This design was run with a modified .lib file in place of the original IHP SG13G2 PDK's. Gate delays, capacitances and power were changed (see the excerpt below), so these are not the results of the original IHP SG13G2. The PDK's .lef, .gds and wire RC files are unchanged.

## config.mk

```make
export PLATFORM = ihp-sg13g2
export DESIGN_NAME = a5_1_stream_decryptor
export DESIGN_NICKNAME = d
export VERILOG_FILES = /design/src/rtl/a5_1_pkg.sv /design/src/rtl/a5_1_keystream_core.sv /design/src/rtl/a5_1_stream_decryptor.sv
export SDC_FILE = /design/constraint.sdc
export NUM_CORES = 1
export LEC_CHECK = 0
export BUFFER_PORTS_ARGS = -buffer_cell sg13g2_buf_1
export CORE_MARGIN = 35
export CORE_UTILIZATION = 54
export CTS_CLUSTER_SIZE = 4
export DETAILED_ROUTE_END_ITERATION = 16
export GPL_TIMING_DRIVEN = 0
export LIB_FILES = /design/modified/sg13g2_stdcell_typ_1p20V_25C.lib
export PLACE_DENSITY = 0.8
export SETUP_SLACK_MARGIN = 0.05
export SYNTH_ARGS = -nofsm -noshare
export SYNTH_HDL_FRONTEND = slang
export SYNTH_HIERARCHICAL = 1
export SYNTH_SLANG_ARGS = --single-unit
```

## constraint.sdc

```tcl
create_clock -name clk -period 1 [get_ports clk]
set_clock_uncertainty 0.05 [all_clocks]
set_input_delay 0.25 -clock clk [delete_from_list [all_inputs] [get_ports clk]]
set_output_delay 0.25 -clock clk [all_outputs]
set_load 0.05 [all_outputs]
```

## src/rtl/a5_1_pkg.sv

```systemverilog
// rtl/a5_1_pkg.sv - shared A5/1 constants and decryptor FSM state type
package a5_1_pkg;
  localparam int X_LEN = 19;
  localparam int Y_LEN = 22;
  localparam int Z_LEN = 23;
  localparam int X_CLK = 8;
  localparam int Y_CLK = 10;
  localparam int Z_CLK = 10;

  localparam logic [X_LEN-1:0] X_TAPS = 19'h72000;   // bits 18,17,16,13
  localparam logic [Y_LEN-1:0] Y_TAPS = 22'h300000;  // bits 21,20
  localparam logic [Z_LEN-1:0] Z_TAPS = 23'h700080;  // bits 22,21,20,7

  localparam int X_LO = 0;
  localparam int Y_LO = 19;
  localparam int Z_LO = 41;

  typedef enum logic [2:0] {IDLE, LOAD, WARM, GEN, WAIT_IN, WAIT_OUT} state_t;
endpackage

```

## src/rtl/a5_1_keystream_core.sv

```systemverilog
// rtl/a5_1_keystream_core.sv - three majority-clocked LFSRs producing one keystream bit per step
module a5_1_keystream_core
  import a5_1_pkg::*;
(
  input  logic        clk,
  input  logic        load,
  input  logic [63:0] key,
  input  logic        step,
  output logic        ks_bit
);
  logic [X_LEN-1:0] x;
  logic [Y_LEN-1:0] y;
  logic [Z_LEN-1:0] z;
  logic maj, x_fb, y_fb, z_fb;

  always_comb begin
    maj  = (x[X_CLK] & y[Y_CLK]) | (x[X_CLK] & z[Z_CLK]) | (y[Y_CLK] & z[Z_CLK]);
    x_fb = ^(x & X_TAPS);
    y_fb = ^(y & Y_TAPS);
    z_fb = ^(z & Z_TAPS);
  end

  // Output bit is taken from the pre-shift register contents.
  assign ks_bit = x[X_LEN-1] ^ y[Y_LEN-1] ^ z[Z_LEN-1];

  always_ff @(posedge clk) begin
    if (load) begin
      x <= key[X_LO +: X_LEN];
      y <= key[Y_LO +: Y_LEN];
      z <= key[Z_LO +: Z_LEN];
    end else if (step) begin
      if (x[X_CLK] == maj) x <= {x[X_LEN-2:0], x_fb};
      if (y[Y_CLK] == maj) y <= {y[Y_LEN-2:0], y_fb};
      if (z[Z_CLK] == maj) z <= {z[Z_LEN-2:0], z_fb};
    end
  end
endmodule

```

## src/rtl/a5_1_stream_decryptor.sv

```systemverilog
// rtl/a5_1_stream_decryptor.sv - A5/1 keystream XOR decryptor with valid/ready pixel streams
// Optional debug ports ks_dbg/ks_bit_dbg when A5_1_KS_DEBUG_EN is defined.
module a5_1_stream_decryptor
  import a5_1_pkg::*;
#(
  parameter int WARMUP    = 100,
  parameter int NUM_BYTES = 65536
) (
  input  logic        clk,
  input  logic        rst,
  input  logic        start,
  input  logic [63:0] key,
  input  logic        s_valid,
  output logic        s_ready,
  input  logic [7:0]  s_data,
  output logic        m_valid,
  input  logic        m_ready,
  output logic [7:0]  m_data,
  output logic        busy,
  output logic        done
`ifdef A5_1_KS_DEBUG_EN
  ,
  output logic [7:0]  ks_dbg,
  output logic        ks_bit_dbg
`endif
);
  localparam int WW = (WARMUP > 0) ? $clog2(WARMUP + 1) : 1;
  localparam int BW = $clog2(NUM_BYTES + 1);

  state_t          state;
  logic [63:0]     key_q;
  logic [WW-1:0]   warm_cnt;
  logic [2:0]      bit_cnt;
  logic [7:0]      ks_byte;
  logic [BW-1:0]   byte_cnt;
  logic            ks_bit;
  logic            core_load;
  logic            core_step;
  logic [63:0]     core_key;

  // Reset reuses the parallel load path with an all-zero key to clear the LFSRs.
  assign core_load = rst || (state == LOAD);
  assign core_key  = rst ? 64'd0 : key_q;
  assign core_step = (state == WARM) || (state == GEN);

  a5_1_keystream_core u_core (
    .clk    (clk),
    .load   (core_load),
    .key    (core_key),
    .step   (core_step),
    .ks_bit (ks_bit)
  );

`ifdef A5_1_KS_DEBUG_EN
  assign ks_dbg     = ks_byte;
  assign ks_bit_dbg = ks_bit;
`endif

  always_ff @(posedge clk) begin
    if (rst) begin
      state    <= IDLE;
      key_q    <= '0;
      warm_cnt <= '0;
      bit_cnt  <= '0;
      ks_byte  <= '0;
      byte_cnt <= '0;
      s_ready  <= 1'b0;
      m_valid  <= 1'b0;
      m_data   <= '0;
      busy     <= 1'b0;
      done     <= 1'b0;
    end else begin
      done <= 1'b0;
      if (start) begin
        key_q    <= key;
        state    <= LOAD;
        busy     <= 1'b1;
        s_ready  <= 1'b0;
        m_valid  <= 1'b0;
        byte_cnt <= '0;
      end else begin
        case (state)
          IDLE: ;
          LOAD: begin
            warm_cnt <= '0;
            bit_cnt  <= '0;
            byte_cnt <= '0;
            state    <= (WARMUP == 0) ? GEN : WARM;
          end
          WARM: begin
            warm_cnt <= warm_cnt + WW'(1);
            if (warm_cnt == WW'(WARMUP - 1)) state <= GEN;
          end
          GEN: begin
            ks_byte <= {ks_byte[6:0], ks_bit};
            bit_cnt <= bit_cnt + 3'd1;
            if (bit_cnt == 3'd7) begin
              state   <= WAIT_IN;
              s_ready <= 1'b1;
            end
          end
          WAIT_IN: begin
            if (s_valid && s_ready) begin
              m_data  <= s_data ^ ks_byte;
              m_valid <= 1'b1;
              s_ready <= 1'b0;
              state   <= WAIT_OUT;
            end
          end
          WAIT_OUT: begin
            if (m_ready) begin
              m_valid  <= 1'b0;
              byte_cnt <= byte_cnt + BW'(1);
              if (byte_cnt == BW'(NUM_BYTES - 1)) begin
                done  <= 1'b1;
                busy  <= 1'b0;
                state <= IDLE;
              end else begin
                state <= GEN;
              end
            end
          end
          default: state <= IDLE;
        endcase
      end
    end
  end
endmodule
```

## ihp-sg13g2_excerpts/config.mk

```make
# Some lines of ihp-sg13g2/config.mk
# A value set with ?= is a default, which the design's own settings replace.
export DONT_USE_CELLS += \
sg13g2_lgcp_1 \
sg13g2_sighold \
sg13g2_slgcp_1 \
sg13g2_dfrbp_2
export IO_PLACER_V ?= Metal2
export IO_PLACER_H ?= Metal3
export MIN_ROUTING_LAYER    ?= Metal2
export MAX_ROUTING_LAYER    ?= Metal5
```

## ihp-sg13g2_excerpts/tech.lef

```lef
# Some lines of ihp-sg13g2/lef/sg13g2_tech.lef
LAYER Metal2
  TYPE ROUTING ;
  DIRECTION VERTICAL ;
  PITCH 0.48 ;
  WIDTH 0.20 ;
END Metal2
LAYER Metal3
  TYPE ROUTING ;
  DIRECTION HORIZONTAL ;
  PITCH 0.42 ;
  WIDTH 0.20 ;
END Metal3
LAYER Metal4
  TYPE ROUTING ;
  DIRECTION VERTICAL ;
  PITCH 0.48 ;
  WIDTH 0.20 ;
END Metal4
LAYER Metal5
  TYPE ROUTING ;
  DIRECTION HORIZONTAL ;
  PITCH 0.42 ;
  WIDTH 0.20 ;
END Metal5
# Some lines of ihp-sg13g2/lef/sg13g2_stdcell.lef
SITE CoreSite
  CLASS CORE ;
  SIZE 0.48 BY 3.78 ;
END CoreSite
```

## ihp-sg13g2_excerpts/setRC.tcl

```tcl
# Some lines of ihp-sg13g2/setRC.tcl
# Resistance in kohm and capacitance in pF, per um of wire. Final timing uses extracted values instead.
set_layer_rc -layer Metal2 -resistance 2.53519E-03 -capacitance 1.69121E-04
set_layer_rc -layer Metal3 -resistance 1.54329E-03 -capacitance 1.82832E-04
set_layer_rc -layer Metal4 -resistance 6.31424E-04 -capacitance 1.66454E-04
set_layer_rc -layer Metal5 -resistance 6.84051E-04 -capacitance 8.57431E-05
set_wire_rc -signal -resistance 2.07259E-03 -capacitance 1.73072E-04
set_wire_rc -clock -resistance 2.48603E-03 -capacitance 1.44812E-04
```

## ihp-sg13g2_excerpts/modified/cells.lib

```liberty
/* modified .lib (not the original values) */
/* Excerpt of the modified library that the flow read. It holds, for a selection of cell families,
   the type with the most total area after synthesis of the first run. It also covers part of the
   worst setup path after synthesis of the first run. Delay tables are given for some arcs of that
   path, cut to the rows and columns near its slews and loads. Where several tables fit an arc's
   edges, the slowest sets its delay; tables that set no delay on this path are left out. The other
   tables are samples, cut to their first index points. Other cells, attributes and tables are
   omitted. */
/* /design/modified/sg13g2_stdcell_typ_1p20V_25C.lib (modified) */
library (sg13g2_stdcell_typ_1p20V_25C) {
  delay_model : table_lookup;
  capacitive_load_unit (1,pf);
  leakage_power_unit : "1pW";
  time_unit : "1ns";
  voltage_unit : "1V";
  input_threshold_pct_fall : 50;
  input_threshold_pct_rise : 50;
  nom_voltage : 1.2;
  output_threshold_pct_fall : 50;
  output_threshold_pct_rise : 50;
  slew_lower_threshold_pct_fall : 20;
  slew_lower_threshold_pct_rise : 20;
  slew_upper_threshold_pct_fall : 80;
  slew_upper_threshold_pct_rise : 80;
  power_lut_template (POWER_7x7ds1) {
    variable_1 : input_transition_time;
    variable_2 : total_output_net_capacitance;
  }
  lu_table_template (TIMING_DELAY_7x7ds1) {
    variable_1 : input_net_transition;
    variable_2 : total_output_net_capacitance;
  }
  power_lut_template (passive_POWER_7x1ds1) {
    variable_1 : input_transition_time;
  }
  cell (sg13g2_a21oi_1) {
    area : 9.072;
    cell_leakage_power : 132.793;
    pin (Y) {
      direction : "output";
      function : "!((A1*A2)+B1)";
      internal_power () {
        related_pin : "B1";
        rise_power (POWER_7x7ds1) {
          index_1 ("0.0186, 0.0966, 0.174");
          index_2 ("0.001, 0.0234, 0.039");
          values ( \
            "0.00160949, 0.00193062, 0.00190099", \
            "0.00156683, 0.00175201, 0.00178648", \
            "0.00167735, 0.00169707, 0.00173977" \
          );
        }
      }
    }
    pin (A1) {
      direction : "input";
      capacitance : 0.00201933;
    }
    pin (A2) {
      direction : "input";
      capacitance : 0.00204316;
    }
    pin (B1) {
      direction : "input";
      capacitance : 0.00192845;
    }
  }
  cell (sg13g2_a22oi_1) {
    area : 10.8486;
    pin (Y) {
      direction : "output";
      function : "!((A1*A2)+(B1*B2))";
      timing () {
        related_pin : "B1";
        timing_sense : negative_unate;
        timing_type : combinational;
        when : "(A1 * !A2)";
        cell_fall (TIMING_DELAY_7x7ds1) {
          index_1 ("0.0186, 0.0966");
          index_2 ("0.001, 0.0234, 0.039");
          values ( \
            "0.0243595, 0.0821643, 0.121794", \
            "0.0403458, 0.105261, 0.145352" \
          );
        }
      }
    }
    pin (A1) {
      direction : "input";
      capacitance : 0.00207942;
    }
    pin (A2) {
      direction : "input";
      capacitance : 0.00207411;
    }
    pin (B1) {
      direction : "input";
      capacitance : 0.00203537;
    }
    pin (B2) {
      direction : "input";
      capacitance : 0.00202031;
    }
  }
  cell (sg13g2_and2_1) {
    area : 9.072;
    cell_leakage_power : 200.911;
    pin (X) {
      direction : "output";
      function : "(A*B)";
      timing () {
        related_pin : "B";
        timing_sense : positive_unate;
        timing_type : combinational;
        cell_rise (TIMING_DELAY_7x7ds1) {
          index_1 ("0.0186, 0.0966");
          index_2 ("0.001, 0.0234, 0.039");
          values ( \
            "0.0411014, 0.0810301, 0.106312", \
            "0.0590336, 0.0994201, 0.124735" \
          );
        }
      }
    }
    pin (A) {
      direction : "input";
      capacitance : 0.00233916;
    }
    pin (B) {
      direction : "input";
      capacitance : 0.00233323;
    }
  }
  cell (sg13g2_buf_1) {
    area : 7.2576;
    cell_leakage_power : 98.1821;
    pin (X) {
      direction : "output";
      function : "A";
    }
    pin (A) {
      direction : "input";
      capacitance : 0.00181071;
    }
  }
  cell (sg13g2_buf_4) {
    area : 14.5152;
    pin (X) {
      direction : "output";
      function : "A";
      timing () {
        related_pin : "A";
        timing_sense : positive_unate;
        timing_type : combinational;
        cell_fall (TIMING_DELAY_7x7ds1) {
          index_1 ("0.0186, 0.0966, 0.174");
          index_2 ("0.001, 0.0936");
          values ( \
            "0.0580735, 0.117781", \
            "0.0928559, 0.153501", \
            "0.115808, 0.178394" \
          );
        }
      }
    }
    pin (A) {
      direction : "input";
      capacitance : 0.00296172;
    }
  }
  cell (sg13g2_dfrbpq_1) {
    area : 48.9888;
    cell_leakage_power : 418.623;
    pin (Q) {
      direction : "output";
      function : "IQ";
      timing () {
        related_pin : "CLK";
        timing_sense : non_unate;
        timing_type : rising_edge;
        cell_fall (TIMING_DELAY_7x7ds1) {
          index_1 ("0.0186, 0.0966");
          index_2 ("0.001, 0.0234, 0.039");
          values ( \
            "0.138857, 0.188206, 0.219358", \
            "0.172705, 0.222168, 0.253443" \
          );
        }
      }
    }
    pin (CLK) {
      direction : "input";
      capacitance : 0.00243732;
      internal_power () {
        rise_power (passive_POWER_7x1ds1) {
          index_1 ("0.0186, 0.0966, 0.174");
          values ( \
            "0.00916884, 0.00884821, 0.00887013" \
          );
        }
      }
    }
    pin (D) {
      direction : "input";
      capacitance : 0.00124927;
    }
    pin (RESET_B) {
      direction : "input";
      capacitance : 0.00447626;
    }
    ff (IQ,IQN) {
      clear : "RESET_B'";
      clocked_on : "CLK";
      next_state : "D";
    }
  }
  cell (sg13g2_inv_1) {
    area : 5.4432;
    cell_leakage_power : 60.4831;
    pin (Y) {
      direction : "output";
      function : "!(A)";
      timing () {
        related_pin : "A";
        timing_sense : negative_unate;
        timing_type : combinational;
        cell_rise (TIMING_DELAY_7x7ds1) {
          index_1 ("0.0186, 0.0966, 0.174");
          index_2 ("0.001, 0.0234, 0.039");
          values ( \
            "0.0108993, 0.0449954, 0.0679126", \
            "0.0211117, 0.0675109, 0.0913413", \
            "0.0262134, 0.0853459, 0.111956" \
          );
        }
      }
    }
    pin (A) {
      direction : "input";
      capacitance : 0.00229396;
    }
  }
  cell (sg13g2_mux2_1) {
    area : 18.144;
    cell_leakage_power : 315.314;
    pin (X) {
      direction : "output";
      function : "(!S*A0)+(S*A1)";
      timing () {
        related_pin : "S";
        timing_sense : positive_unate;
        timing_type : combinational;
        when : "(!A0 * A1)";
        cell_fall (TIMING_DELAY_7x7ds1) {
          index_1 ("0.0186, 0.0966");
          index_2 ("0.001, 0.0234, 0.039");
          values ( \
            "0.0703502, 0.113167, 0.136621", \
            "0.090168, 0.133133, 0.156828" \
          );
        }
      }
    }
    pin (A0) {
      direction : "input";
      capacitance : 0.00272494;
    }
    pin (A1) {
      direction : "input";
      capacitance : 0.00282692;
    }
    pin (S) {
      direction : "input";
      capacitance : 0.0049493;
    }
  }
  cell (sg13g2_nand2_1) {
    area : 7.2576;
    cell_leakage_power : 57.6844;
    pin (Y) {
      direction : "output";
      function : "!(A*B)";
      timing () {
        related_pin : "A";
        timing_sense : negative_unate;
        timing_type : combinational;
        cell_rise (TIMING_DELAY_7x7ds1) {
          index_1 ("0.0186, 0.0966, 0.174");
          index_2 ("0.001, 0.0234, 0.039");
          values ( \
            "0.0184016, 0.0703568, 0.105378", \
            "0.0354015, 0.104906, 0.141176", \
            "0.0438852, 0.132279, 0.172882" \
          );
        }
      }
      internal_power () {
        related_pin : "B";
        rise_power (POWER_7x7ds1) {
          index_1 ("0.0186, 0.0966");
          index_2 ("0.001, 0.0234");
          values ( \
            "0.00216751, 0.00233145", \
            "0.001998, 0.00218019" \
          );
        }
      }
    }
    pin (A) {
      direction : "input";
      capacitance : 0.00274163;
    }
    pin (B) {
      direction : "input";
      capacitance : 0.00282921;
    }
  }
  cell (sg13g2_nor2b_1) {
    area : 9.072;
    cell_leakage_power : 147.192;
    pin (Y) {
      direction : "output";
      function : "!(A+!B_N)";
      timing () {
        related_pin : "A";
        timing_sense : negative_unate;
        timing_type : combinational;
        cell_rise (TIMING_DELAY_7x7ds1) {
          index_1 ("0.0186, 0.0966");
          index_2 ("0.001, 0.0234");
          values ( \
            "0.0324962, 0.154641", \
            "0.0535938, 0.187091" \
          );
        }
      }
    }
    pin (A) {
      direction : "input";
      capacitance : 0.00225108;
    }
    pin (B_N) {
      direction : "input";
      capacitance : 0.00174477;
    }
  }
  cell (sg13g2_o21ai_1) {
    area : 9.072;
    cell_leakage_power : 134.238;
    pin (Y) {
      direction : "output";
      function : "!((A1+A2)*B1)";
      timing () {
        related_pin : "A1";
        timing_sense : negative_unate;
        timing_type : combinational;
        cell_rise (TIMING_DELAY_7x7ds1) {
          index_1 ("0.0186, 0.0966, 0.174");
          index_2 ("0.001, 0.0234");
          values ( \
            "0.0588205, 0.196792", \
            "0.0839065, 0.225308", \
            "0.100218, 0.249713" \
          );
        }
      }
    }
    pin (A1) {
      direction : "input";
      capacitance : 0.00256238;
    }
    pin (A2) {
      direction : "input";
      capacitance : 0.00253886;
    }
    pin (B1) {
      direction : "input";
      capacitance : 0.00243932;
    }
  }
  cell (sg13g2_or2_1) {
    area : 9.072;
    cell_leakage_power : 104.554;
    pin (X) {
      direction : "output";
      function : "(A+B)";
      timing () {
        related_pin : "A";
        timing_sense : positive_unate;
        timing_type : combinational;
        cell_rise (TIMING_DELAY_7x7ds1) {
          index_1 ("0.0186, 0.0966");
          index_2 ("0.001, 0.0234, 0.039");
          values ( \
            "0.0366384, 0.0795216, 0.107753", \
            "0.0607948, 0.104018, 0.132284" \
          );
        }
      }
    }
    pin (A) {
      direction : "input";
      capacitance : 0.00232062;
    }
    pin (B) {
      direction : "input";
      capacitance : 0.00215929;
    }
  }
  cell (sg13g2_tiehi) {
    area : 7.2576;
    cell_leakage_power : 44.1302;
    pin (L_HI) {
      direction : "output";
      function : "1";
    }
  }
  cell (sg13g2_xor2_1) {
    area : 14.5152;
    cell_leakage_power : 234.718;
    pin (X) {
      direction : "output";
      function : "(A^B)";
      timing () {
        related_pin : "A";
        timing_sense : non_unate;
        timing_type : combinational;
        cell_rise (TIMING_DELAY_7x7ds1) {
          index_1 ("0.0186, 0.0966");
          index_2 ("0.001, 0.0234");
          values ( \
            "0.0369975, 0.12012", \
            "0.0550239, 0.140973" \
          );
        }
      }
    }
    pin (A) {
      direction : "input";
      capacitance : 0.00373443;
    }
    pin (B) {
      direction : "input";
      capacitance : 0.00333815;
    }
  }
}
```

# results with the modified .lib
Word level (Yosys, flattened, before mapping)
Cells that the tools add are included.

Register bits after elaboration: 178. Output and inout bits: 12. Input bits: 77. Word-level logic and storage cells: 116.

Mux-type cells: 32. Reduce and logical (&&, ||, !) cells: 34. Eq/ne operators: 20. Bitwise operators: 12. $add $sub $neg: 3.

Operator list (count): 23-bit 2-to-1 mux (3); 22-bit 2-to-1 mux (3); 64-bit 2-to-1 mux (1); 19-bit 2-to-1 mux (3); 17-bit case mux with 2 select lines (1); 2-bit nonzero test (12); 23-bit XOR reduction (1); 22-bit XOR reduction (1); 19-bit XOR reduction (1); 3-bit case mux with 6 select lines (1); 17-bit by 1-bit adder with 17-bit output, second input constant (1); 17-bit by 16-bit == test with 1-bit output, second input constant (1); 17-bit 2-to-1 mux (1); 7-bit case mux with 2 select lines (1); 2-bit AND reduction (7); 3-bit 2-to-1 mux (4); 3-bit AND reduction (4); 1-bit 2-to-1 mux (10); 5-bit AND reduction (2); 3-bit == test, second input constant (3); 8-bit bitwise XOR (1); 7-bit by 1-bit adder with 7-bit output, second input constant (1); 7-bit == test, second input constant (1); 3-bit by 2-bit == test with 1-bit output, second input constant (2); other kinds (19) (35).

Longest topological paths before layout
Gate-level depths: netlist of the first run.

Word-level depth: 7. Gate-level depth with buffers: 12. Depth with buffers taken out: 6.

Cells and area by module
The synthesis of the first run kept the hierarchy.

Modules (own cells, without submodules): a5_1_stream_decryptor (area each 10229.5 um2, cells each 650, times used 1, seq. area each 5584.7 um2); a5_1_keystream_core (area each 7216.2 um2, cells each 428, times used 1, seq. area each 3135.3 um2).

Least setup slack after synthesis of the first run
OpenSTA, ideal clock, no wires.

Kind: register to register. From: register state[2]. To: register u_core.z[21]. Data required time: 0.844 ns. Stages on the path, launching flop included: 11. Path slack: -0.050 ns. Arrival time: 0.894 ns. Buffers on the path: 5. Cells stage by stage: dfrbpq_1 > buf_1 > buf_2 > nor2b_1 > buf_4 > and2_1 > a22oi_1 > buf_4 > buf_16 > mux2_1 > mux2_1.

Word-level cells in the longest chain between the ends: 4.

Ends and longest elaborated chain: start, declared (RTL line a5_1_stream_decryptor.sv:30) `state_t state;`; start signal, assigned (RTL line a5_1_stream_decryptor.sv:88) `state <= (WARMUP == 0) ? GEN : WARM;`; 3-bit by 2-bit == test with 1-bit output (RTL line a5_1_stream_decryptor.sv:44) `assign core_step = (state == WARM) || (state == GEN);`; 1-bit logical OR (*) (RTL line a5_1_stream_decryptor.sv:44); named net core_step (RTL line a5_1_stream_decryptor.sv:38) `logic core_step;`; 2-bit nonzero test (no source line) (*); 2-bit AND reduction (no source line) (*); end signal, assigned (RTL line a5_1_keystream_core.sv:30) `z <= key[Z_LO +: Z_LEN];`; end signal, assigned (RTL line a5_1_keystream_core.sv:34) `if (z[Z_CLK] == maj) z <= {z[Z_LEN-2:0], z_fb};`; end, declared (RTL line a5_1_keystream_core.sv:13) `logic [Z_LEN-1:0] z;`.

Mark *: on every way through the listed nets, which the timed path passes. The rest lies on a longest branch. A chain may end at the register's enable or synchronous reset.

Worst setup path in the final report of the first run
From: register state[2]. To: register u_core.z[22].

Same word-level chain as after synthesis.

Cells and area after synthesis of the first run, for the excerpt's cell types
Instances and area: dfrbpq_1 (count 178, total area 8720.0 um2); nand2_1 (count 169, total area 1226.5 um2); a21oi_1 (count 112, total area 1016.1 um2); mux2_1 (count 54, total area 979.8 um2); nor2b_1 (count 101, total area 916.3 um2); o21ai_1 (count 79, total area 716.7 um2); a22oi_1 (count 41, total area 444.8 um2); buf_1 (count 54, total area 391.9 um2); xor2_1 (count 21, total area 304.8 um2); inv_1 (count 25, total area 136.1 um2); buf_4 (count 8, total area 116.1 um2); and2_1 (count 9, total area 81.6 um2); or2_1 (count 3, total area 27.2 um2); tiehi (count 2, total area 14.5 um2); other types (20) (count 222, total area 2353.3 um2); total (count 1078, total area 17445.7 um2).

Cell delays on the worst setup path before layout of the first run
OpenSTA, ideal clock, no wires.

Kind: register to register. Clock arrival at the launching flip-flop: 0.0000 ns.

Arcs: dfrbpq_1 (timing arc CLK->Q, edges rise->fall, input slew 0.0000 ns, fanout 1, load 0.0018 pF, arc delay 0.1325 ns, output arrival 0.1325 ns); buf_1 (timing arc A->X, edges fall->fall, input slew 0.0151 ns, fanout 6, load 0.0129 pF, arc delay 0.0749 ns, output arrival 0.2074 ns); buf_2 (timing arc A->X, edges fall->fall, input slew 0.0457 ns, fanout 10, load 0.0238 pF, arc delay 0.0972 ns, output arrival 0.3046 ns); nor2b_1 (timing arc A->Y, edges fall->rise, input slew 0.0459 ns, fanout 4, load 0.0094 pF, arc delay 0.0873 ns, output arrival 0.3919 ns); buf_4 (timing arc A->X, edges rise->rise, input slew 0.0913 ns, fanout 10, load 0.0234 pF, arc delay 0.1193 ns, output arrival 0.5112 ns); and2_1 (timing arc B->X, edges rise->rise, input slew 0.0400 ns, fanout 3, load 0.0063 pF, arc delay 0.0555 ns, output arrival 0.5668 ns); a22oi_1 (timing arc B1->Y, edges rise->fall, input slew 0.0230 ns, fanout 1, load 0.0028 pF, arc delay 0.0300 ns, output arrival 0.5968 ns); buf_4 (timing arc A->X, edges fall->fall, input slew 0.0300 ns, fanout 3, load 0.0317 pF, arc delay 0.0830 ns, output arrival 0.6798 ns); buf_16 (timing arc A->X, edges fall->fall, input slew 0.0363 ns, fanout 10, load 0.0490 pF, arc delay 0.0745 ns, output arrival 0.7543 ns); mux2_1 (timing arc S->X, edges fall->fall, input slew 0.0239 ns, fanout 1, load 0.0028 pF, arc delay 0.0751 ns, output arrival 0.8294 ns); mux2_1 (timing arc A1->X, edges fall->fall, input slew 0.0227 ns, fanout 1, load 0.0013 pF, arc delay 0.0647 ns, output arrival 0.8941 ns).

Arrival time: 0.8941 ns. Data required time: 0.8441 ns. Path slack: -0.0500 ns.

# results with the modified .lib
==> results of run 1 <==
[critical path, cell delays in order, from the launching register on]
cell      delay [ns]
dfrbpq_2        0.16
buf_8           0.07
buf_16          0.07
nor2b_2         0.10
buf_2           0.11
nor2b_2         0.11
a22oi_1         0.08
buf_8           0.09
buf_1           0.08
buf_8           0.07
mux2_1          0.08
mux2_1          0.08
[cell type report]
type	instances	share of cell area
Clock inverter	14	0.00309
Tie cell	178	0.0524
Multi-Input combinational cell	783	0.320
Sequential cell	178	0.354
Clock buffer	49	0.0610
Timing Repair Buffer	298	0.153
Inverter	25	0.00596
Buffer	85	0.0507
[cells in the mapped netlist, types with 3 or more instances]
cell type and n:
buf_1 54, a21o_1 4, o21ai_1 79, inv_1 25, and2_1 9, mux2_1 54
xnor2_1 12, nand3b_1 6, nand2_1 169, nand4_1 17, nand2b_1 30, nor3_1 14
a22oi_1 41, buf_4 8, or2_1 3, nand3_1 14, a221oi_1 13, xor2_1 21
dfrbpq_1 178, nor2_1 70, buf_16 3, buf_2 20, buf_8 5, nor4_1 3
nor2b_1 101, a21oi_1 112, nor4_2 3
[worst max path at each step]
stage,from,end,slack [ns],cells past startpoint
floorplan,state[1],u_core/y[13],-0.005,12
global placement,rst,u_core/y[20],-0.33,7
detailed placement,rst,u_core/y[9],-0.78,14
CTS,state[2],u_core/y[9],-0.18,14
global route,u_core/z[10],u_core/x[17],-0.30,8
finish,state[2],u_core/z[22],-0.25,11
[through the flow]
stage,worst slack (ns),cell area [um^2],setup TNS [ns]
finish,-0.255,24700,-13.10
global placement,-0.333,19400,-30.44
global route,-0.298,24700,-18.17
floorplan,-0.00506,18800,-0.0493
CTS,-0.179,23300,-8.14
detailed placement,-0.783,19900,-60.79
[per-layer routing]
metal / GRT usage / up-vias
Metal2: 0.218 / 4348
Metal5: 0 / -
Metal4: 0.00476 / 20
Metal1: - / 4671
Metal3: 0.120 / 582
[power groups by stage]
| stage | combinational, mW | sequential, mW | clock [mW] |
|---|---|---|---|
| final | 2.31 | 8.67 | 5.32 |
| after global routing | 2.51 | 8.70 | 5.66 |
| after CTS | 1.94 | 8.65 | 5.28 |
| after detailed placement | 1.61 | 8.71 | 0 |
| after global placement | 1.50 | 8.69 | 0 |
| after floorplan | 1.16 | 8.64 | 0 |
[placed cells by master (no fill, tap or decap), types with 6 or more instances in the layout]
master,count
a21oi_1,104
a21oi_2,8
a221oi_1,13
a22oi_1,41
and2_1,8
buf_1,198
buf_16,41
buf_2,55
buf_4,23
buf_8,72
dfrbpq_1,170
dfrbpq_2,8
dlygate4sd3_1,43
inv_1,37
mux2_1,54
nand2_1,162
nand2_2,7
nand2b_1,29
nand3_1,14
nand3b_1,6
nand4_1,17
nor2_1,48
nor2_2,23
nor2b_1,95
nor2b_2,8
nor3_1,9
nor3_2,7
nor4_2,6
o21ai_1,79
tiehi,178
xnor2_1,12
xor2_1,21
[flip-flops by register name (all words and copies together), names as in the netlist]
signal,flops
key_q,64
u_core/z,23
u_core/y,22
u_core/x,19
byte_cnt,17
ks_byte,8
m_data,8
warm_cnt,7
bit_cnt,3
state,3
busy,1
done,1
m_valid,1
s_ready,1
[what timing repair did]
item	CTS	global route
setup buffers	54	57
gates cloned	0	0
hold buffers	33	10
setup endpoints to repair	168	134
resized for setup	150	130
endpoints found under the hold margin	33	10
pin swaps	20	65
[kinds of logic (layout without fill, tap and decap cells)]
logic type | after synthesis | in the layout | synth area share
muxes | 54 | 54 | 0.0562
other | 2 | 178 | 0.000832
xor gates and xnor gates | 33 | 33 | 0.0275
AOI/OAI and AO/OA | 249 | 249 | 0.139
buffers and inverters | 115 | 471 | 0.0619
DFF | 178 | 178 | 0.500
and+or+nand+nor | 447 | 447 | 0.215
==> results.json, run 1 <==
{
  "drcViolationCount": 0,
  "path_max_fanout": 3,
  "wl_metal2_mm": 23.6,
  "wirelength_mm": 44.4,
  "avgSynthCellArea_um2": 16.2,
  "tapCellCount": 0,
  "num_vias": 9621,
  "holdWs_ns": 0.0170,
  "synth-main-ff-cell": "dfrbpq_1",
  "setup_slack_ns": -0.255,
  "grt_antenna_before_repair": 0,
  "drive_above_1_share": 0.163,
  "worstSetupStartpointType": "register",
  "gp_congestion": 0.522,
  "cellLeakagePower_nw": 542,
  "ys_ff_latch": 178,
  "top_layer": "Metal5",
  "hold_viol_final": 0,
  "hold_depth": 3,
  "synth.yosys.seq_area_share": 0.500,
  "clk_pin_slew_ns": 0.03,
  "rrSetupSlack_ns": -0.25,
  "seqPwrFrac": 0.532,
  "period_needed_ns": 1.25,
  "dp_hpwl_mm": 27.7,
  "initial_core_util": 0.559,
  "setup.worst_path.class": "register to register",
  "route.metal4.wl_mm": 4.04,
  "drv_slew": 0,
  "p_sw_frac": 0.218,
  "tritoncts": "done",
  "yosysWarnings": 4,
  "port_buffers": 85,
  "coreArea_mm2": 0.0312,
  "setup_viol": 91,
  "final_core_util": 0.790,
  "netlist.area_leader.share": 0.500,
  "tightest_slew_ns": 0.223,
  "arrival_ns": 1.42,
  "grt_max_degree": 17,
  "fmax_mhz": 797,
  "num_io_pins": 89,
  "drv_fanout": 1,
  "grt_pass1_wl_mm": 61.0,
  "clkLatencyLatePin_ns": 0.32,
  "power.switching_mw": 3.55,
  "cts_buffer_depth": 3,
  "synth_cell_types": 34,
  "p_int_mw": 12.8,
  "syn2layout_area_growth_pct": 41.3,
  "r2r_cells": 11,
  "power.density_mw_per_mm2": 661,
  "synth_largest_area_cell": "dfrbpq_1",
  "endpoint_kind": "register",
  "stdcell_count": 1610,
  "holdPathEnd": "key_q[56]",
  "timing.rr.start": "state[2]",
  "hp-class": "input port to register",
  "overflow": 0,
  "diodes": 0,
  "cts-root-buf": "buf_8",
  "cts_sinks": 178,
  "rsz0062_at_grt": "true",
  "max_cap_viol_count": 0,
  "seq_area_mm2": 0.00873,
  "pwr-share-clk": 0.326,
  "peakVddDrop_mv": 17.7,
  "antenna_left": 0,
  "p_comb_frac": 0.142,
  "run_status": "finished, violations left",
  "cts_htree_levels": 5,
  "cts_made_buffers": 49,
  "wl_per_cell_um": 27.6,
  "initialDrtViolationCount": 781,
  "violations": "fanout limit, setup timing",
  "grt_pass1_vias": 8994,
  "hold_start": "key[56]",
  "slew_headroom": 0.911,
  "dieArea_mm2": 0.0624,
  "grt_usage": 0.0830,
  "syn-instance-count": 1078,
  "rows": 46,
  "dp_cells": 1410,
  "nets": 1675,
  "multi_input_area_mm2": 0.00788,
  "nFillCells": 1169,
  "netlist_area_mm2": 0.0174,
  "dr.pass1.iters": 6,
  "die_y_um": 250,
  "wl_metal3_mm": 16.6,
  "fin_crit_sh": 1.25,
  "synthTopCellsByArea": "dfrbpq_1, nand2_1, a21oi_1, mux2_1, nor2b_1",
  "die_w_um": 250,
  "via_per_inst": 5.98,
  "power_mw": 16.3,
  "r2r-end": "u_core/z[22]",
  "required_ns": 1.17
}
No activity file was read; power rests on OpenSTA's default activity.
==> run 2, diff against run 1 <==
--- a/config.mk
+++ b/config.mk
@@ -12,7 +12,8 @@
 export DETAILED_ROUTE_END_ITERATION = 16
 export GPL_TIMING_DRIVEN = 0
 export LIB_FILES = /design/modified/sg13g2_stdcell_typ_1p20V_25C.lib
-export PLACE_DENSITY = 0.8
+export MAX_ROUTING_LAYER = Metal4
+export PLACE_DENSITY = 0.87
 export SETUP_SLACK_MARGIN = 0.05
 export SYNTH_ARGS = -nofsm -noshare
 export SYNTH_HDL_FRONTEND = slang
# results with the modified .lib
==> results.json, run 2 (same netlist as run 1, synthesis figures left out) <==
{
  "die_w_um": 250,
  "drv_fanout": 1,
  "path_buf_inv": 6,
  "cts_htree_levels": 5,
  "grt_pass1_wl_mm": 65.7,
  "arrival_ns": 1.43,
  "wirelength_mm": 46.4,
  "largest_reg_flops": 64,
  "fin_crit_sh": 1.27,
  "power.switching_mw": 3.58,
  "dp_hpwl_mm": 28.3,
  "setup.worst_path.class": "register to register",
  "fmax_mhz": 789,
  "stdcell_count": 1596,
  "tritoncts": "done",
  "num_vias": 9782,
  "antenna_left": 0,
  "wl_per_cell_um": 29.0,
  "coreArea_mm2": 0.0312,
  "syn2layout_area_growth_pct": 40.2,
  "tightest_slew_ns": 0.202,
  "grt_usage": 0.126,
  "gp_congestion": 0.643,
  "slew_headroom": 0.919,
  "p_int_mw": 12.7,
  "violations": "fanout limit, setup timing",
  "initialDrtViolationCount": 767,
  "grt_pass1_vias": 9233,
  "final_core_util": 0.784,
  "dieArea_mm2": 0.0624,
  "most-common-layout-cells": "buf_1, tiehi, dfrbpq_1",
  "period_needed_ns": 1.27,
  "multi_input_area_mm2": 0.00779,
  "setup_tns_ns": -13.01,
  "dr.pass1.iters": 4,
  "cts-root-buf": "buf_8",
  "peakVddDrop_mv": 26.0,
  "wl_metal2_mm": 24.4,
  "max_stage_delay_ns": 0.17,
  "rrSetupSlack_ns": -0.27,
  "max_cap_viol_count": 0,
  "seq_area_mm2": 0.00873,
  "hold_viol_final": 0,
  "initial_core_util": 0.559,
  "pwr-share-clk": 0.326,
  "clk_pin_slew_ns": 0.03,
  "seqPwrFrac": 0.532,
  "rsz0062_at_grt": "true",
  "setup_slack_ns": -0.267,
  "overflow": 0,
  "hp-class": "input port to register",
  "nFillCells": 1144,
  "endpoint_kind": "register",
  "reg_top3": "key_q: 64 flops, u_core/z: 23 flops, u_core/y: 22 flops",
  "route.metal4.wl_mm": 4.73,
  "num_io_pins": 89,
  "wl_metal3_mm": 17.2,
  "setup_viol": 82,
  "run_status": "finished, violations left",
  "cellLeakagePower_nw": 554,
  "crit_chain": "buf_8 -> buf_2 -> buf_8 -> buf_2 -> nor2b_1 -> buf_2 -> buf_2 -> a22oi_1 -> o21ai_1 -> a21oi_1",
  "drive_above_1_share": 0.149,
  "holdWs_ns": 0.0173,
  "cts_sinks": 178,
  "nets": 1661,
  "drcViolationCount": 0,
  "regMostFlops": "key_q",
  "required_ns": 1.16,
  "port_buffers": 85,
  "worstSetupStartpointType": "register",
  "cts_buffer_depth": 3,
  "via_per_inst": 6.13,
  "path_max_fanout": 8,
  "critical-path-top-delay-family": "buffers and inverters",
  "power.density_mw_per_mm2": 667,
  "diodes": 0,
  "die_y_um": 250,
  "p_sw_frac": 0.220,
  "clkLatencyLatePin_ns": 0.32,
  "cts_made_buffers": 49,
  "dp_cells": 1411,
  "rows": 46,
  "final_common_cell": "buf_1",
  "power_mw": 16.3,
  "drv_slew": 0,
  "crit_path_top_delay_cell": "dfrbpq_1",
  "cp_common_cell": "buf_2",
  "p_comb_frac": 0.142,
  "grt_max_degree": 17,
  "grt_antenna_before_repair": 0,
  "tapCellCount": 0
}
-- run 2: power by group through the flow --
stage / sequential, mW / combinational (mW) / clock, mW
final: 8.69 / 2.32 / 5.31
after CTS: 8.66 / 2.00 / 5.28
after floorplan: 8.64 / 1.16 / 0
after detailed placement: 8.71 / 1.62 / 0
after global routing: 8.71 / 2.49 / 5.66
after global placement: 8.69 / 1.48 / 0
-- run 2: final timing paths --
path,endpoint,cells past startpoint,start
min reg2reg,u_core/x[16],2,u_core/x[15]
max reg2reg,u_core/y[9],10,u_core/y[10]
max,u_core/y[9],10,u_core/y[10]
min,key_q[7],3,key[7]
-- run 2: through the flow --
stage	worst slack [ns]	instance area (um^2)
6_report	-0.267	24500
3_5_place_dp	-0.829	19900
3_3_place_gp	-0.334	19400
2_1_floorplan	-0.00506	18800
5_1_grt	-0.304	24500
4_1_cts	-0.201	23500
-- run 2: repair_timing --
item | 4_1_cts | 5_1_grt
setup buffers | 62 | 38
gates cloned | 0 | 0
hold buffers | 25 | 8
pin swaps | 28 | 46
hold endpoints to repair | 25 | 8
resized for setup | 170 | 99
setup endpoints to repair | 172 | 136
-- run 2: area by class of cell --
type                            count  share of cell area
Multi-Input combinational cell    783               0.318
Buffer                             84              0.0500
Sequential cell                   178               0.357
Clock buffer                       49              0.0615
Inverter                           25             0.00586
Tie cell                          178              0.0528
Timing Repair Buffer              285               0.151
Clock inverter                     14             0.00312
-- run 2: worst min-delay path, cell delays in order --
cell and delay, ns:
buf_1 0.05, nand2_1 0.03, a21oi_1 0.03
-- run 2: per-layer routing --
| layer | share of wire | global-route usage |
|---|---|---|
| Metal5 | 0 | - |
| Metal4 | 0.10 | 0.00703 |
| Metal3 | 0.37 | 0.123 |
| Metal2 | 0.53 | 0.247 |
==> run 3, diff against run 2 <==
--- a/config.mk
+++ b/config.mk
@@ -5,15 +5,15 @@
 export SDC_FILE = /design/constraint.sdc
 export NUM_CORES = 1
 export LEC_CHECK = 0
-export BUFFER_PORTS_ARGS = -buffer_cell sg13g2_buf_1
 export CORE_MARGIN = 35
-export CORE_UTILIZATION = 54
+export CORE_UTILIZATION = 55
 export CTS_CLUSTER_SIZE = 4
 export DETAILED_ROUTE_END_ITERATION = 16
+export DONT_BUFFER_PORTS = 1
 export GPL_TIMING_DRIVEN = 0
 export LIB_FILES = /design/modified/sg13g2_stdcell_typ_1p20V_25C.lib
 export MAX_ROUTING_LAYER = Metal4
-export PLACE_DENSITY = 0.87
+export PLACE_DENSITY = 0.85
 export SETUP_SLACK_MARGIN = 0.05
 export SYNTH_ARGS = -nofsm -noshare
 export SYNTH_HDL_FRONTEND = slang
# results with the modified .lib
==> results.json, run 3 (same netlist as run 1, synthesis figures left out) <==
{
  "run_status": "finished, violations left",
  "violations": "fanout limit, setup timing",
  "tritoncts": "done",
  "wirelength_mm": 47.4,
  "hp-class": "input port to register",
  "port_buffers": 0,
  "grt_antenna_before_repair": 0,
  "setup_slack_ns": -0.381,
  "required_ns": 1.14,
  "post-place-ws_ns": -0.815,
  "endpoint_kind": "register",
  "reg_top3": "key_q: 64 flops, u_core/z: 23 flops, u_core/y: 22 flops",
  "die_y_um": 248,
  "setup_tns_ns": -19.12,
  "max_stage_delay_ns": 0.17,
  "rows": 46,
  "hold_start": "s_data[5]",
  "regMostFlops": "key_q",
  "setup.worst_path.class": "register to register",
  "cts_sinks": 178,
  "path_buf_inv": 8,
  "grt_pass1_vias": 8936,
  "critical-path-top-delay-family": "buffers and inverters",
  "dieArea_mm2": 0.0616,
  "clk_pin_slew_ns": 0.03,
  "max_cap_viol_count": 0,
  "rsz0062_at_grt": "true",
  "initialDrtViolationCount": 719,
  "most-common-layout-cells": "tiehi, nand2_1, dfrbpq_1",
  "crit_chain": "buf_8 -> nand2b_1 -> buf_8 -> buf_16 -> o21ai_1 -> buf_2 -> buf_1 -> buf_8 -> buf_16 -> nand2b_1 -> buf_1 -> a221oi_1 -> a22oi_1 -> o21ai_1",
  "path_max_fanout": 3,
  "syn2layout_area_growth_pct": 38.0,
  "drcViolationCount": 0,
  "gp_congestion": 0.637,
  "hold_viol_final": 0,
  "num_io_pins": 89,
  "tapCellCount": 0,
  "fmax_mhz": 724,
  "nets": 1594,
  "cp_common_cell": "buf_8",
  "setup_viol": 85,
  "multi_input_area_mm2": 0.00780,
  "cp-startpoint": "state[1]",
  "slew_headroom": 0.914,
  "seq_area_mm2": 0.00876,
  "holdWs_ns": 0.0284,
  "crit_path_top_delay_cell": "dfrbpq_1",
  "diodes": 0,
  "peakVddDrop_mv": 14.1,
  "period_needed_ns": 1.38,
  "via_per_inst": 6.36,
  "cts_htree_levels": 5,
  "power.density_mw_per_mm2": 682,
  "worstSetupStartpointType": "register",
  "timing.rr.start": "state[1]",
  "cts_buffer_depth": 3,
  "grt_pass1_wl_mm": 63.3,
  "cts-root-buf": "buf_8",
  "cts_made_buffers": 49,
  "drive_above_1_share": 0.150,
  "tightest_slew_ns": 0.215,
  "fin_crit_sh": 1.38,
  "antenna_left": 0,
  "grt_usage": 0.121,
  "nFillCells": 1097,
  "arrival_ns": 1.52,
  "dr.pass1.iters": 5,
  "num_vias": 9725,
  "drv_slew": 0,
  "die_w_um": 248,
  "grt_max_degree": 17,
  "cellLeakagePower_nw": 557,
  "dp_hpwl_mm": 28.0,
  "largest_reg_flops": 64,
  "wl_per_cell_um": 31.0,
  "coreArea_mm2": 0.0309,
  "initial_core_util": 0.565,
  "final_common_cell": "tiehi",
  "drv_fanout": 1,
  "overflow": 0,
  "clkLatencyLatePin_ns": 0.32
}
run 3: area by class of cell:
class                   count  share of cell area
multi-input cells         783               0.324
tie cells                 178              0.0536
clock inverters            14             0.00316
inverters                  25             0.00610
flip-flops and latches    178               0.364
repair buffers            217               0.136
plain buffers              85              0.0509
clock buffers              49              0.0625
run 3: repair_timing:
action	in CTS	in global routing
hold endpoints to repair	67	0
pin swaps	21	38
setup buffers	47	34
hold buffers	67	0
endpoints found under the setup margin	156	143
resized for setup	150	95
gates cloned	0	0
run 3: path summary, 6_finish.rpt:
check                endpoint  slack [ns]  cells past startpoint
setup / recovery  u_core/x[6]       -0.38                     14
setup reg to reg  u_core/x[6]       -0.38                     14
hold reg to reg     key_q[11]        0.19                      2
hold / removal      m_data[5]        0.03                      3
run 3: worst register-to-register path, stage delays in order, from the launching register on:
cell      delay, ns
dfrbpq_1       0.17
buf_8          0.07
nand2b_1       0.07
buf_8          0.07
buf_16         0.06
o21ai_1        0.05
buf_2          0.08
buf_1          0.07
buf_8          0.08
buf_16         0.07
nand2b_1       0.10
buf_1          0.09
a221oi_1       0.12
a22oi_1        0.05
o21ai_1        0.06
run 3: where the power goes:
group | switching [mW] | internal (mW)
logic | 1.24 | 1.16
registers | 0.220 | 8.47
clock network | 2.20 | 3.15
total | 3.65 | 12.8
run 3: per-layer routing:
layer   vias up  global-route usage  wire length [um]
Metal3      728               0.118             17400
Metal2     4475               0.234             24600
Metal5        -                   -                 0
Metal1     4522                   -                 -
Metal4        0             0.00964              5300
run 3: per-stage QoR:
stage / cells / power [mW] / util / instance area (um^2)
floorplan: 1254 / 9.81 / - / 18800
global placement: 1254 / 10.1 / 0.609 / 18800
detailed placement: 1325 / 10.3 / 0.626 / 19300
CTS: 1499 / 16.0 / 0.754 / 23300
global route: 1529 / 16.9 / 0.780 / 24100
finish: 1529 / 16.4 / 0.780 / 24100
